**src/rtl/iir_sample_feeder.sv**
```systemverilog
// Feeds a biquad IIR core one sample at a time from a small input FIFO and
// captures its result into a ready/valid output register, with a stall timeout.
module iir_sample_feeder #(
  parameter int DW      = 18,
  parameter int DEPTH   = 8,
  parameter int AW      = 3,
  parameter int TIMEOUT = 15
) (
  input  logic          clk,
  input  logic          rst,
  input  logic [DW-1:0] s_data,
  input  logic          s_valid,
  output logic          s_ready,
  output logic [DW-1:0] iir_din,
  output logic          iir_din_valid,
  input  logic [DW-1:0] iir_dout,
  input  logic          iir_dout_valid,
  output logic [DW-1:0] m_data,
  output logic          m_valid,
  input  logic          m_ready,
  output logic [AW:0]   level,
  output logic          err
);

  localparam int TCW = $clog2(TIMEOUT + 1);
  localparam logic [AW:0]    FULL_LEVEL = (AW + 1)'(DEPTH);
  localparam logic [TCW-1:0] TC_LIMIT   = TCW'(TIMEOUT);

  typedef enum logic [1:0] {IDLE, ISSUE, WAIT} state_t;

  state_t        state;
  logic [DW-1:0] mem [DEPTH];
  logic [AW-1:0] wr_ptr;
  logic [AW-1:0] rd_ptr;
  logic [AW:0]   count;
  logic [TCW-1:0] tc;
  logic          push;
  logic          pop;

  assign s_ready       = (count != FULL_LEVEL);
  assign push          = s_valid && s_ready;
  // A new sample is only issued once the previous result has been taken.
  assign pop           = (state == IDLE) && (count != '0) && !m_valid;
  assign level         = count;
  assign iir_din_valid = (state == ISSUE);

  always_ff @(posedge clk) begin
    if (push) begin
      mem[wr_ptr] <= s_data;
    end
  end

  always_ff @(posedge clk) begin
    if (rst) begin
      wr_ptr <= '0;
      rd_ptr <= '0;
      count  <= '0;
    end else begin
      if (push) begin
        wr_ptr <= wr_ptr + 1'b1;
      end
      if (pop) begin
        rd_ptr <= rd_ptr + 1'b1;
      end
      case ({push, pop})
        2'b10:   count <= count + 1'b1;
        2'b01:   count <= count - 1'b1;
        default: count <= count;
      endcase
    end
  end

  // Any dout_valid outside WAIT means the filter and this feeder disagree.
  always_ff @(posedge clk) begin
    if (rst) begin
      state   <= IDLE;
      iir_din <= '0;
      m_data  <= '0;
      m_valid <= 1'b0;
      err     <= 1'b0;
      tc      <= '0;
    end else begin
      if (m_valid && m_ready) begin
        m_valid <= 1'b0;
      end
      case (state)
        IDLE: begin
          if (iir_dout_valid) begin
            err <= 1'b1;
          end
          if (pop) begin
            iir_din <= mem[rd_ptr];
            state   <= ISSUE;
          end
        end
        ISSUE: begin
          if (iir_dout_valid) begin
            err <= 1'b1;
          end
          tc    <= TCW'(1);
          state <= WAIT;
        end
        WAIT: begin
          if (iir_dout_valid) begin
            m_data  <= iir_dout;
            m_valid <= 1'b1;
            state   <= IDLE;
          end else if (tc == TC_LIMIT) begin
            err   <= 1'b1;
            state <= IDLE;
          end else begin
            tc <= tc + 1'b1;
          end
        end
        default: state <= IDLE;
      endcase
    end
  end

endmodule

```
**config.mk**
```make
export PLATFORM = asap7
export DESIGN_NAME = iir_sample_feeder
export DESIGN_NICKNAME = d
export VERILOG_FILES = /design/src/rtl/iir_sample_feeder.sv
export SDC_FILE = /design/constraint.sdc
export NUM_CORES = 1
export LEC_CHECK = 0
export BUFFER_PORTS_ARGS = -buffer_cell BUFx2_ASAP7_75t_R
export CORE_MARGIN = 1
export CORE_UTILIZATION = 38
export CORNER = TC
export DETAILED_ROUTE_END_ITERATION = 10
export GPL_TIMING_DRIVEN = 0
export HOLD_SLACK_MARGIN = 8.0
export MAX_ROUTING_LAYER = M5
export RECOVER_POWER = 50
export SLEW_MARGIN = 20
export SYNTH_ARGS = -nofsm -noshare
export SYNTH_HDL_FRONTEND = slang
export SYNTH_SLANG_ARGS = --single-unit
```
**constraint.sdc**
```tcl
# times in ps, capacitances in fF
create_clock -name clk -period 366 [get_ports clk]
set_clock_uncertainty 10 [all_clocks]
set_input_delay 109.8 -clock clk [delete_from_list [all_inputs] [get_ports clk]]
set_output_delay 109.8 -clock clk [all_outputs]
set_load 2 [all_outputs]
```
==> results of run 1 <==
metal layers:
layer,global-route usage (%),routed length [µm]
M4,2.41,324
M2,23.6,1480
M6,-,0
M3,20.4,1780
M7,-,0
M5,1.89,71
stage by stage:
step	worst slack, ps	hold WS (ps)	power [mW]
2_1_floorplan	48.5	53.3	1.68
3_3_place_gp	24.3	54.5	1.87
3_5_place_dp	24.4	54.7	1.87
4_1_cts	0.801	34.5	2.44
5_1_grt	3.49	31.0	2.50
6_report	15.8	36.7	2.44
how the worst max path moves through the flow:
stage	startpoint	endpoint	slack, ps
floorplan	level[1]	level[2]	49
global placement	level[1]	level[2]	24
detailed placement	level[1]	level[2]	24
CTS	level[1]	s_ready	0.8
global route	level[2]	level[2]	3
finish	level[0]	s_ready	16
cell usage in the layout, fill, tap and decap left out, types with 11 or more instances in the layout:
master / synthesis / layout
BUFx2: 43 / 146
BUFx10: 0 / 18
DFFHQNx1: 198 / 197
OA21x2: 23 / 23
OR4x1: 21 / 21
OA211x2: 92 / 92
NOR2x1: 26 / 27
INVx1: 199 / 199
AO32x1: 21 / 21
AND4x1: 15 / 16
BUFx6f: 21 / 11
AND3x1: 114 / 114
BUFx3: 15 / 14
AO21x1: 28 / 28
OR3x1: 41 / 41
NAND2x1: 97 / 97
AO21x2: 102 / 102
AND2x2: 12 / 12
kinds of logic after synthesis:
| family | count (synthesis) | synth area share, % |
|---|---|---|
| and+or+nand+nor | 343 | 22.7 |
| buffers and inverters | 287 | 12.8 |
| AOI/OAI and AO/OA | 280 | 22.2 |
| DFF | 198 | 41.8 |
| xor gates and xnor gates | 3 | 0.349 |
| adders and majority gates | 1 | 0.148 |
power by group:
part	switching (mW)	total, mW	leakage, nW	internal, mW
logic	0.442	0.861	93.0	0.419
clock network	0.257	0.595	9.56	0.338
registers	0.0868	0.984	44.5	0.897
total	0.785	2.44	147	1.65
area by class of cell:
cell class	count	area, µm²
Buffer	87	7.57
Clock buffer	24	5.60
Clock inverter	7	0.977
Fill cell	1811	205
Inverter	200	8.76
Multi-Input combinational cell	627	62.5
Sequential cell	198	57.8
Tap cell	140	4.08
Timing Repair Buffer	88	6.52
sequential cells by signal, summed over array words and instances, names as in the netlist:
name     flops
err          1
iir_din     18
level        4
m_data      18
m_valid      1
mem        144
rd_ptr       3
state        2
tc           4
wr_ptr       3
worst max-delay path: stages (launching register included):
cell      delay [ps]
DFFHQNx1          55
BUFx6f            23
AND3x4            30
NAND2x1           10
BUFx2             22
what timing repair did:
| action | CTS | global route |
|---|---|---|
| setup buffers | 0 | 4 |
| cloned | 0 | 0 |
| gates resized for setup | 1 | 1 |
| endpoints found under the setup margin | 1 | 2 |
==> flow_summary_export.csv, run 1 <==
group,metric,value,unit
worst_hold_path,worstHoldPathCells,3,
synth,syn_nets,1154,
synth,synth_ff_type,"DFFHQNx1",
clock_tree,cts_tree,"built",
outcome,status,"complete, no violations",
timing,finalSetupViolCount,0,
power_and_ir_drop,irDropWorstVdd,4350,µV
placement,postPlaceCellArea,148,µm²
placement,post-dp-hpwl,2.58,mm
synth,ys_warn_count,1,
floorplanning,die_w,21.1,µm
timing,min_period,350,ps
synth,synth_seq_cells,198,
timing,finalSetupTns,0,ps
critical_path,r2r_slack,16,ps
synth,yosys-top-cells-area,"DFFHQNx1 42%, OA211x2 7.8%, AO21x2 7.5%",
grt,grt_pass1_vias,9102,
floorplanning,initial_core_util,38.4,%
drt,drtIter0Drc,227,
clock_tree,clkTransAtPathRegs,19,ps
floorplanning,rows,70,
critical_path,end_kind,"primary output",
final_layout,final_util,42.8,%
drt,vias,10125,
critical_path,cp_data_arrival_time,230,ps
critical_path,reg2reg_from,"level[2]",
critical_path,worstPathMaxFanout,7,
worst_hold_path,min_path_type,"primary input to flip-flop",
drt,dr.pass1.iters,4,
timing,fmax,2860,MHz
clock_tree,postCtsHoldBufs,0,
grt,grt_max_degree,18,
drt,routedWlPerCell,2.67,µm
placement,placedCellCount,1336,
timing,final_max_slew_viol_count,0,
synth,yosysTopAreaCellShare,41.8,%
worst_hold_path,min_from,"m_ready",
grt,grt_pass1_wl,5.29,mm
timing,final-hold-violation-count,0,
grt,grt_overflow,0,
clock_tree,cts_num_sinks,198,
floorplanning,die-area,443,µm²
critical_path,rr_worst_depth,11,
synth,synth_cell_types,41,
final_layout,diodes,0,
critical_path,r2r_end,"level[2]",
worst_hold_path,hold_end,"m_valid",
drt,viasPerCell,7.39,
final_layout,syn2layout_area_growth,11.5,%
synth,yosysMostFrequentCell,"INVx1",
timing,worst_slew_pin_slew,97.1,ps
floorplanning,die_y,21.1,µm
floorplanning,core,359,µm²
floorplanning,io_pins,85,
synth,synth_top_cell_by_area,"DFFHQNx1",
drt,drc,0,
final_layout,finalNetCount,1261,
timing,rsz0062_at_grt,"false",
drt,postRouteAntennaNets,0,
clock_tree,cts_buffers,17,
final_layout,layoutNonFillerInstCount,1371,
clock_tree,cts_max_path_buffers,2,
job,drv_cap,0,
synth,netlist_area,138,µm²
placement,io_buffers,84,
clock_tree,htreeDepth,4,
synth,synthCells,1112,
final_layout,fin_area,154,µm²
critical_path,cp-start-kind,"flip-flop",
placement,routabilityCongestion,0.687,
timing,fin_crit_sh,95.7,%
synth,synth.top_cells.by_count,"199 x INVx1, 198 x DFFHQNx1, 114 x AND3x1",
critical_path,critical_path_required,246,ps
critical_path,path_class,"flip-flop to primary output",
synth,yosysSeqAreaShare,41.8,%
synth,async_flop_share,0,%
final_layout,drive_gt1_share,36.8,%
power_and_ir_drop,power_density,15900,nW/µm²
drt,wl,3.66,mm
clock_tree,root_buffer,"BUFx4",
synth,syn_area_per_cell,0.124,µm²
power_and_ir_drop,p_leak,147,nW
grt,track_usage,13.0,%
timing,slew_headroom,69.6,%
clock_tree,insertion_delay,91,ps
Power figures use the tool's default switching activity.
==> inputs of run 2 (changes only) <==
Settings changed: PLACE_DENSITY set to 0.54.
==> run 2 against run 1 <==
Effect of this change: clock power increased by 3%; maximum frequency down 0.47%; via count is 1.0% higher; cell count rose by 0.44%; total power grew 1.2%; flip-flop and latch count did not move; core utilization grew 0.25 points; global-route usage is 0.63 points higher; final area is 0.58% higher; sequential power is essentially flat; die area did not move; largest cell class unchanged.
==> flow_summary_export.csv, run 2 (same netlist as run 1, synthesis figures left out) <==
group,metric,value,unit
clock_tree,root_buffer,"BUFx4",
drt,dr.pass1.iters,4,
outcome,status,"complete, no violations",
placement,post-dp-hpwl,2.68,mm
clock_tree,insertion_delay,90,ps
floorplanning,initial_core_util,38.4,%
critical_path,cpMaxStageDelayCell,"DFFHQNx2",
floorplanning,die-area,443,µm²
drt,postRouteAntennaNets,0,
critical_path,end_kind,"flip-flop",
critical_path,slowest_delay,65,ps
timing,slew_headroom,70.0,%
drt,vias,10226,
floorplanning,rows,70,
placement,routabilityCongestion,0.660,
grt,grt_pass1_wl,5.48,mm
final_layout,diodes,0,
floorplanning,die_y,21.1,µm
worst_hold_path,min_path_type,"primary input to flip-flop",
timing,fmax,2840,MHz
timing,min_period,352,ps
final_layout,nFillCells,1889,
grt,grt_pass1_vias,8982,
drt,wl,3.83,mm
final_layout,final_common_cell,"INVx1",
drt,routedWlPerCell,2.78,µm
drt,viasPerCell,7.43,
clock_tree,postCtsHoldBufs,0,
clock_tree,cts_tree,"built",
power_and_ir_drop,power_density,16000,nW/µm²
timing,worst_slew_pin_slew,95.9,ps
timing,final-hold-violation-count,0,
floorplanning,die_w,21.1,µm
clock_tree,clkTransAtPathRegs,18,ps
final_layout,multi_input_area,62.5,µm²
clock_tree,cts_num_sinks,198,
critical_path,worstPathMaxFanout,10,
final_layout,layoutNonFillerInstCount,1377,
final_layout,reg.largest.list,"mem (144), iir_din (18), m_data (18)",
clock_tree,cts_max_path_buffers,2,
final_layout,regMostFlops,"mem",
critical_path,cp_cell_sequence,"BUFx3 > AND4x2 > OR2x2 > BUFx2 > NOR2x1 > FAx1 > INVx1 > AND2x2 > AOI221x1 > AO21x1",
timing,fin_crit_sh,96.1,%
final_layout,syn2layout_area_growth,12.1,%
placement,placedCellCount,1336,
grt,grt_overflow,0,
final_layout,drive_gt1_share,37.2,%
timing,finalSetupTns,0,ps
critical_path,path_class,"flip-flop to flip-flop",
final_layout,regArea,57.8,µm²
final_layout,finalNetCount,1266,
drt,drtIter0Drc,247,
timing,rsz0062_at_grt,"false",
final_layout,largest_reg_flops,144,
job,drv_cap,0,
critical_path,critical_path_required,429,ps
timing,final_max_slew_viol_count,0,
power_and_ir_drop,p_leak,149,nW
drt,drc,0,
floorplanning,core,359,µm²
clock_tree,htreeDepth,4,
floorplanning,io_pins,85,
critical_path,cp-start-kind,"flip-flop",
critical_path,cp_data_arrival_time,415,ps
power_and_ir_drop,irDropWorstVdd,5900,µV
grt,track_usage,13.6,%
final_layout,final_cell_mix,"199 x INVx1, 197 x DFFHQNx1, 141 x BUFx2, 114 x AND3x1, 102 x AO21x2",
placement,io_buffers,84,
grt,grt_max_degree,17,
clock_tree,cts_buffers,17,
timing,finalSetupViolCount,0,
==> run 2: cell types whose count changed in the layout (fill, tap and decap cells not counted), moves of 2 or more <==
cell | before | now
BUFx2 | 146 | 141
BUFx4f | 1 | 6
BUFx3 | 14 | 18
BUFx6f | 11 | 15
INVx6 | 3 | 1
==> run 2: cell type report <==
type | count | area share, %
clock buffer | 29 | 4.08
sequential | 198 | 37.3
inverter | 200 | 5.66
multi-input combinational | 627 | 40.4
tap | 140 | 2.64
buffer | 87 | 5.25
clock inverter | 3 | 0.207
timing repair buffer | 93 | 4.44
==> run 2: what timing repair did <==
item / CTS / global route
setup endpoints to repair: 2 / 1
gates resized for setup: 1 / 1
setup buffers: 3 / 6
hold endpoints to repair: 0 / 0
==> run 2: metal layers <==
metal / wire [µm] / GRT usage (%) / vias to the layer above
M3: 1890 / 21.8 / 472
M7: 0 / - / -
M1: - / - / 3955
M6: 0 / - / 0
M4: 282 / 2.20 / 62
M2: 1600 / 24.8 / 5737
M5: 55 / 1.72 / 0
==> run 2: where the power goes <==
part	leakage (nW)	internal, mW	switching (mW)
Clock	9.91	0.364	0.248
Sequential	44.5	0.898	0.0867
Combinational	94.5	0.426	0.446
Total	149	1.69	0.781
==> run 2: worst max-delay path: cells and delay by family, from the launching register on <==
family | cells | cell delay [ps]
adders and majority gates | 1 | 29
AOI/OAI and AO/OA | 2 | 32
and+or+nand+nor | 4 | 117
DFF | 1 | 65
buffers and inverters | 3 | 81
==> run 2: worst paths after layout <==
path              from  depth (start not counted)  slack, ps        end
max           level[1]                         10         14   level[2]
min reg2reg  mem[3][8]                          2         55  mem[3][8]
max reg2reg   level[1]                         10         14   level[2]
min            m_ready                          3         37    m_valid
==> run 2: through the flow <==
step	util [%]	hold slack (ps)	power (mW)	cell area, µm²	worst slack, ps
5_1_grt	43.1	29.3	2.54	155	4.74
3_3_place_gp	41.3	54.5	1.87	148	17.9
6_report	43.1	37.1	2.47	155	14.1
2_1_floorplan	-	53.3	1.68	138	48.5
4_1_cts	43.2	33.8	2.47	155	2.40
3_5_place_dp	41.3	54.6	1.87	148	18.0
==> inputs of run 3 (changes only) <==
Clock period 366 ps to 350 ps, I/O delays scaled along.
==> run 3 against run 2 <==
Effect of this change: combinational power is 5.3% higher; core utilization is 0.22 points higher; global-route usage hardly changed; die area stayed put; via count is 0.66% lower; critical path type is now flip-flop to primary output.
==> flow_summary_export.csv, run 3 (same netlist as run 1, synthesis figures left out) <==
group,metric,value,unit
outcome,status,"complete, no violations",
placement,io_buffers,84,
critical_path,cpMaxStageDelayCell,"DFFHQNx1",
worst_hold_path,min_from,"m_ready",
drt,dr.pass1.iters,4,
clock_tree,insertion_delay,90,ps
clock_tree,cts_tree,"built",
drt,routed-wl-m4,262,µm
final_layout,finalNetCount,1264,
worst_hold_path,worstHoldPathCells,3,
critical_path,end_kind,"primary output",
final_layout,diodes,0,
floorplanning,io_pins,85,
timing,fmax,2930,MHz
final_layout,regMostFlops,"mem",
final_layout,final_util,43.3,%
clock_tree,root_buffer,"BUFx4",
critical_path,slowest_delay,54,ps
critical_path,path_class,"flip-flop to primary output",
timing,min_period,341,ps
grt,grt_overflow,0,
drt,routed-wl-m3,1.88,mm
critical_path,cp_top_family,"flip-flops",
drt,viasPerCell,7.39,
grt,grt_pass1_vias,8980,
clock_tree,cts_max_path_buffers,2,
worst_hold_path,min_path_type,"primary input to flip-flop",
critical_path,critical_path_required,235,ps
placement,routabilityCongestion,0.660,
timing,finalSetupTns,0,ps
critical_path,cp_data_arrival_time,226,ps
critical_path,cp_cell_sequence,"BUFx6f > AND3x4 > NAND2x1 > BUFx3",
clock_tree,clkTransAtPathRegs,18,ps
placement,placedCellCount,1336,
power_and_ir_drop,irDropWorstVdd,6070,µV
drt,routedWlPerCell,2.77,µm
timing,worst_slack,8.83,ps
floorplanning,rows,70,
critical_path,r2r_end,"level[2]",
worst_hold_path,hold_end,"m_valid",
final_layout,multi_input_area,62.7,µm²
final_layout,final_common_cell,"INVx1",
timing,final-hold-violation-count,0,
drt,postRouteAntennaNets,0,
timing,slew_headroom,70.3,%
grt,track_usage,13.6,%
critical_path,r2r_slack,19,ps
floorplanning,die_y,21.1,µm
floorplanning,die_w,21.1,µm
final_layout,regArea,57.8,µm²
clock_tree,cts_num_sinks,198,
critical_path,worstPathMaxFanout,7,
timing,finalSetupViolCount,0,
power_and_ir_drop,power_density,16600,nW/µm²
critical_path,reg2reg_from,"level[1]",
drt,wl,3.82,mm
clock_tree,cts_buffers,17,
critical_path,worst-path-buf-inv,2,
final_layout,largest_reg_flops,144,
final_layout,syn2layout_area_growth,12.7,%
final_layout,final_cell_mix,"199 x INVx1, 197 x DFFHQNx1, 126 x BUFx2, 114 x AND3x1, 102 x AO21x2",
drt,vias,10158,
final_layout,layoutNonFillerInstCount,1375,
floorplanning,core,359,µm²
critical_path,rr_worst_depth,9,
grt,grt_pass1_wl,5.48,mm
clock_tree,postCtsHoldBufs,0,
timing,rsz0062_at_grt,"true",
job,drv_cap,0,
final_layout,nFillCells,1879,
power_and_ir_drop,p_leak,151,nW
drt,drtIter0Drc,276,
floorplanning,initial_core_util,38.4,%
grt,grt_max_degree,17,
drt,drc,0,
placement,post-dp-hpwl,2.68,mm
timing,final_max_slew_viol_count,0,
clock_tree,htreeDepth,4,
timing,worst_slew_pin_slew,95.1,ps
drt,wl_m2,1.62,mm
final_layout,drive_gt1_share,37.2,%
critical_path,cp-start-kind,"flip-flop",
floorplanning,die-area,443,µm²
timing,fin_crit_sh,97.5,%
placement,dp_slack,2.00,ps
final_layout,reg.largest.list,"mem (144), iir_din (18), m_data (18)",
-- run 3: cell types whose count changed in the layout (fill, tap and decap cells not counted) --
cell     change
BUFx6f       +6
BUFx3        +5
NAND3x2      +1
BUFx4f       +1
BUFx12f      +1
AND2x2       -1
AND2x4       +1
BUFx2       -15
NAND3x1      -1
-- run 3: worst reg2reg max path, stage delays in order, from the launching register on --
cell and delay (ps):
DFFHQNx2 65, BUFx3 28, AND4x2 43, OR2x2 44
NOR2x1 24, FAx1 30, INVx1 16, AND2x2 23
AOI221x1 15, AO21x1 18
-- run 3: routing by layer --
layer / vias up / global-route usage (%) / share of wire [%]
M1: 3950 / - / -
M2: 5679 / 24.8 / 42
M3: 467 / 21.8 / 49
M4: 62 / 2.20 / 6.9
M5: 0 / 1.72 / 1.5
M6: 0 / - / 0
M7: - / - / 0
-- run 3: final cells by class --
class / count / area share [%]
well taps: 140 / 2.63
plain buffers: 86 / 5.63
flip-flops and latches: 198 / 37.1
multi-input cells: 627 / 40.3
repair buffers: 92 / 4.40
inverters: 200 / 5.64
clock buffers: 29 / 4.06
clock inverters: 3 / 0.206
-- run 3: worst max-delay path by stage --
stage	slack (ps)	endpoint	startpoint	depth (start not counted)
after floorplan	33	level[2]	level[1]	9
after global placement	2	level[2]	level[1]	9
after detailed placement	2	level[2]	level[1]	9
after CTS	-0.4	s_ready	level[2]	4
after global routing	-6	s_ready	level[0]	4
final	9	s_ready	level[0]	4
-- run 3: power by group --
| group | internal [mW] | leakage, nW | switching (mW) | total (mW) |
|---|---|---|---|---|
| Clock | 0.380 | 9.91 | 0.261 | 0.641 |
| Sequential | 0.939 | 44.5 | 0.0906 | 1.03 |
| Combinational | 0.451 | 96.5 | 0.467 | 0.918 |
| Total | 1.77 | 151 | 0.818 | 2.59 |
-- run 3: timing repair --
item / CTS / global route
setup buffers: 3 / 5
hold endpoints to repair: 0 / 0
resized for setup: 3 / 1
gates cloned: 0 / 0
setup endpoints to repair: 3 / 3
-- run 3: per-stage QoR --
step	hold slack, ps	power (mW)	area (µm²)
after floorplan	53.3	1.76	138
after global placement	54.5	1.96	148
after detailed placement	54.6	1.96	148
after CTS	29.0	2.59	155
after global routing	24.5	2.66	155
final	32.6	2.59	155
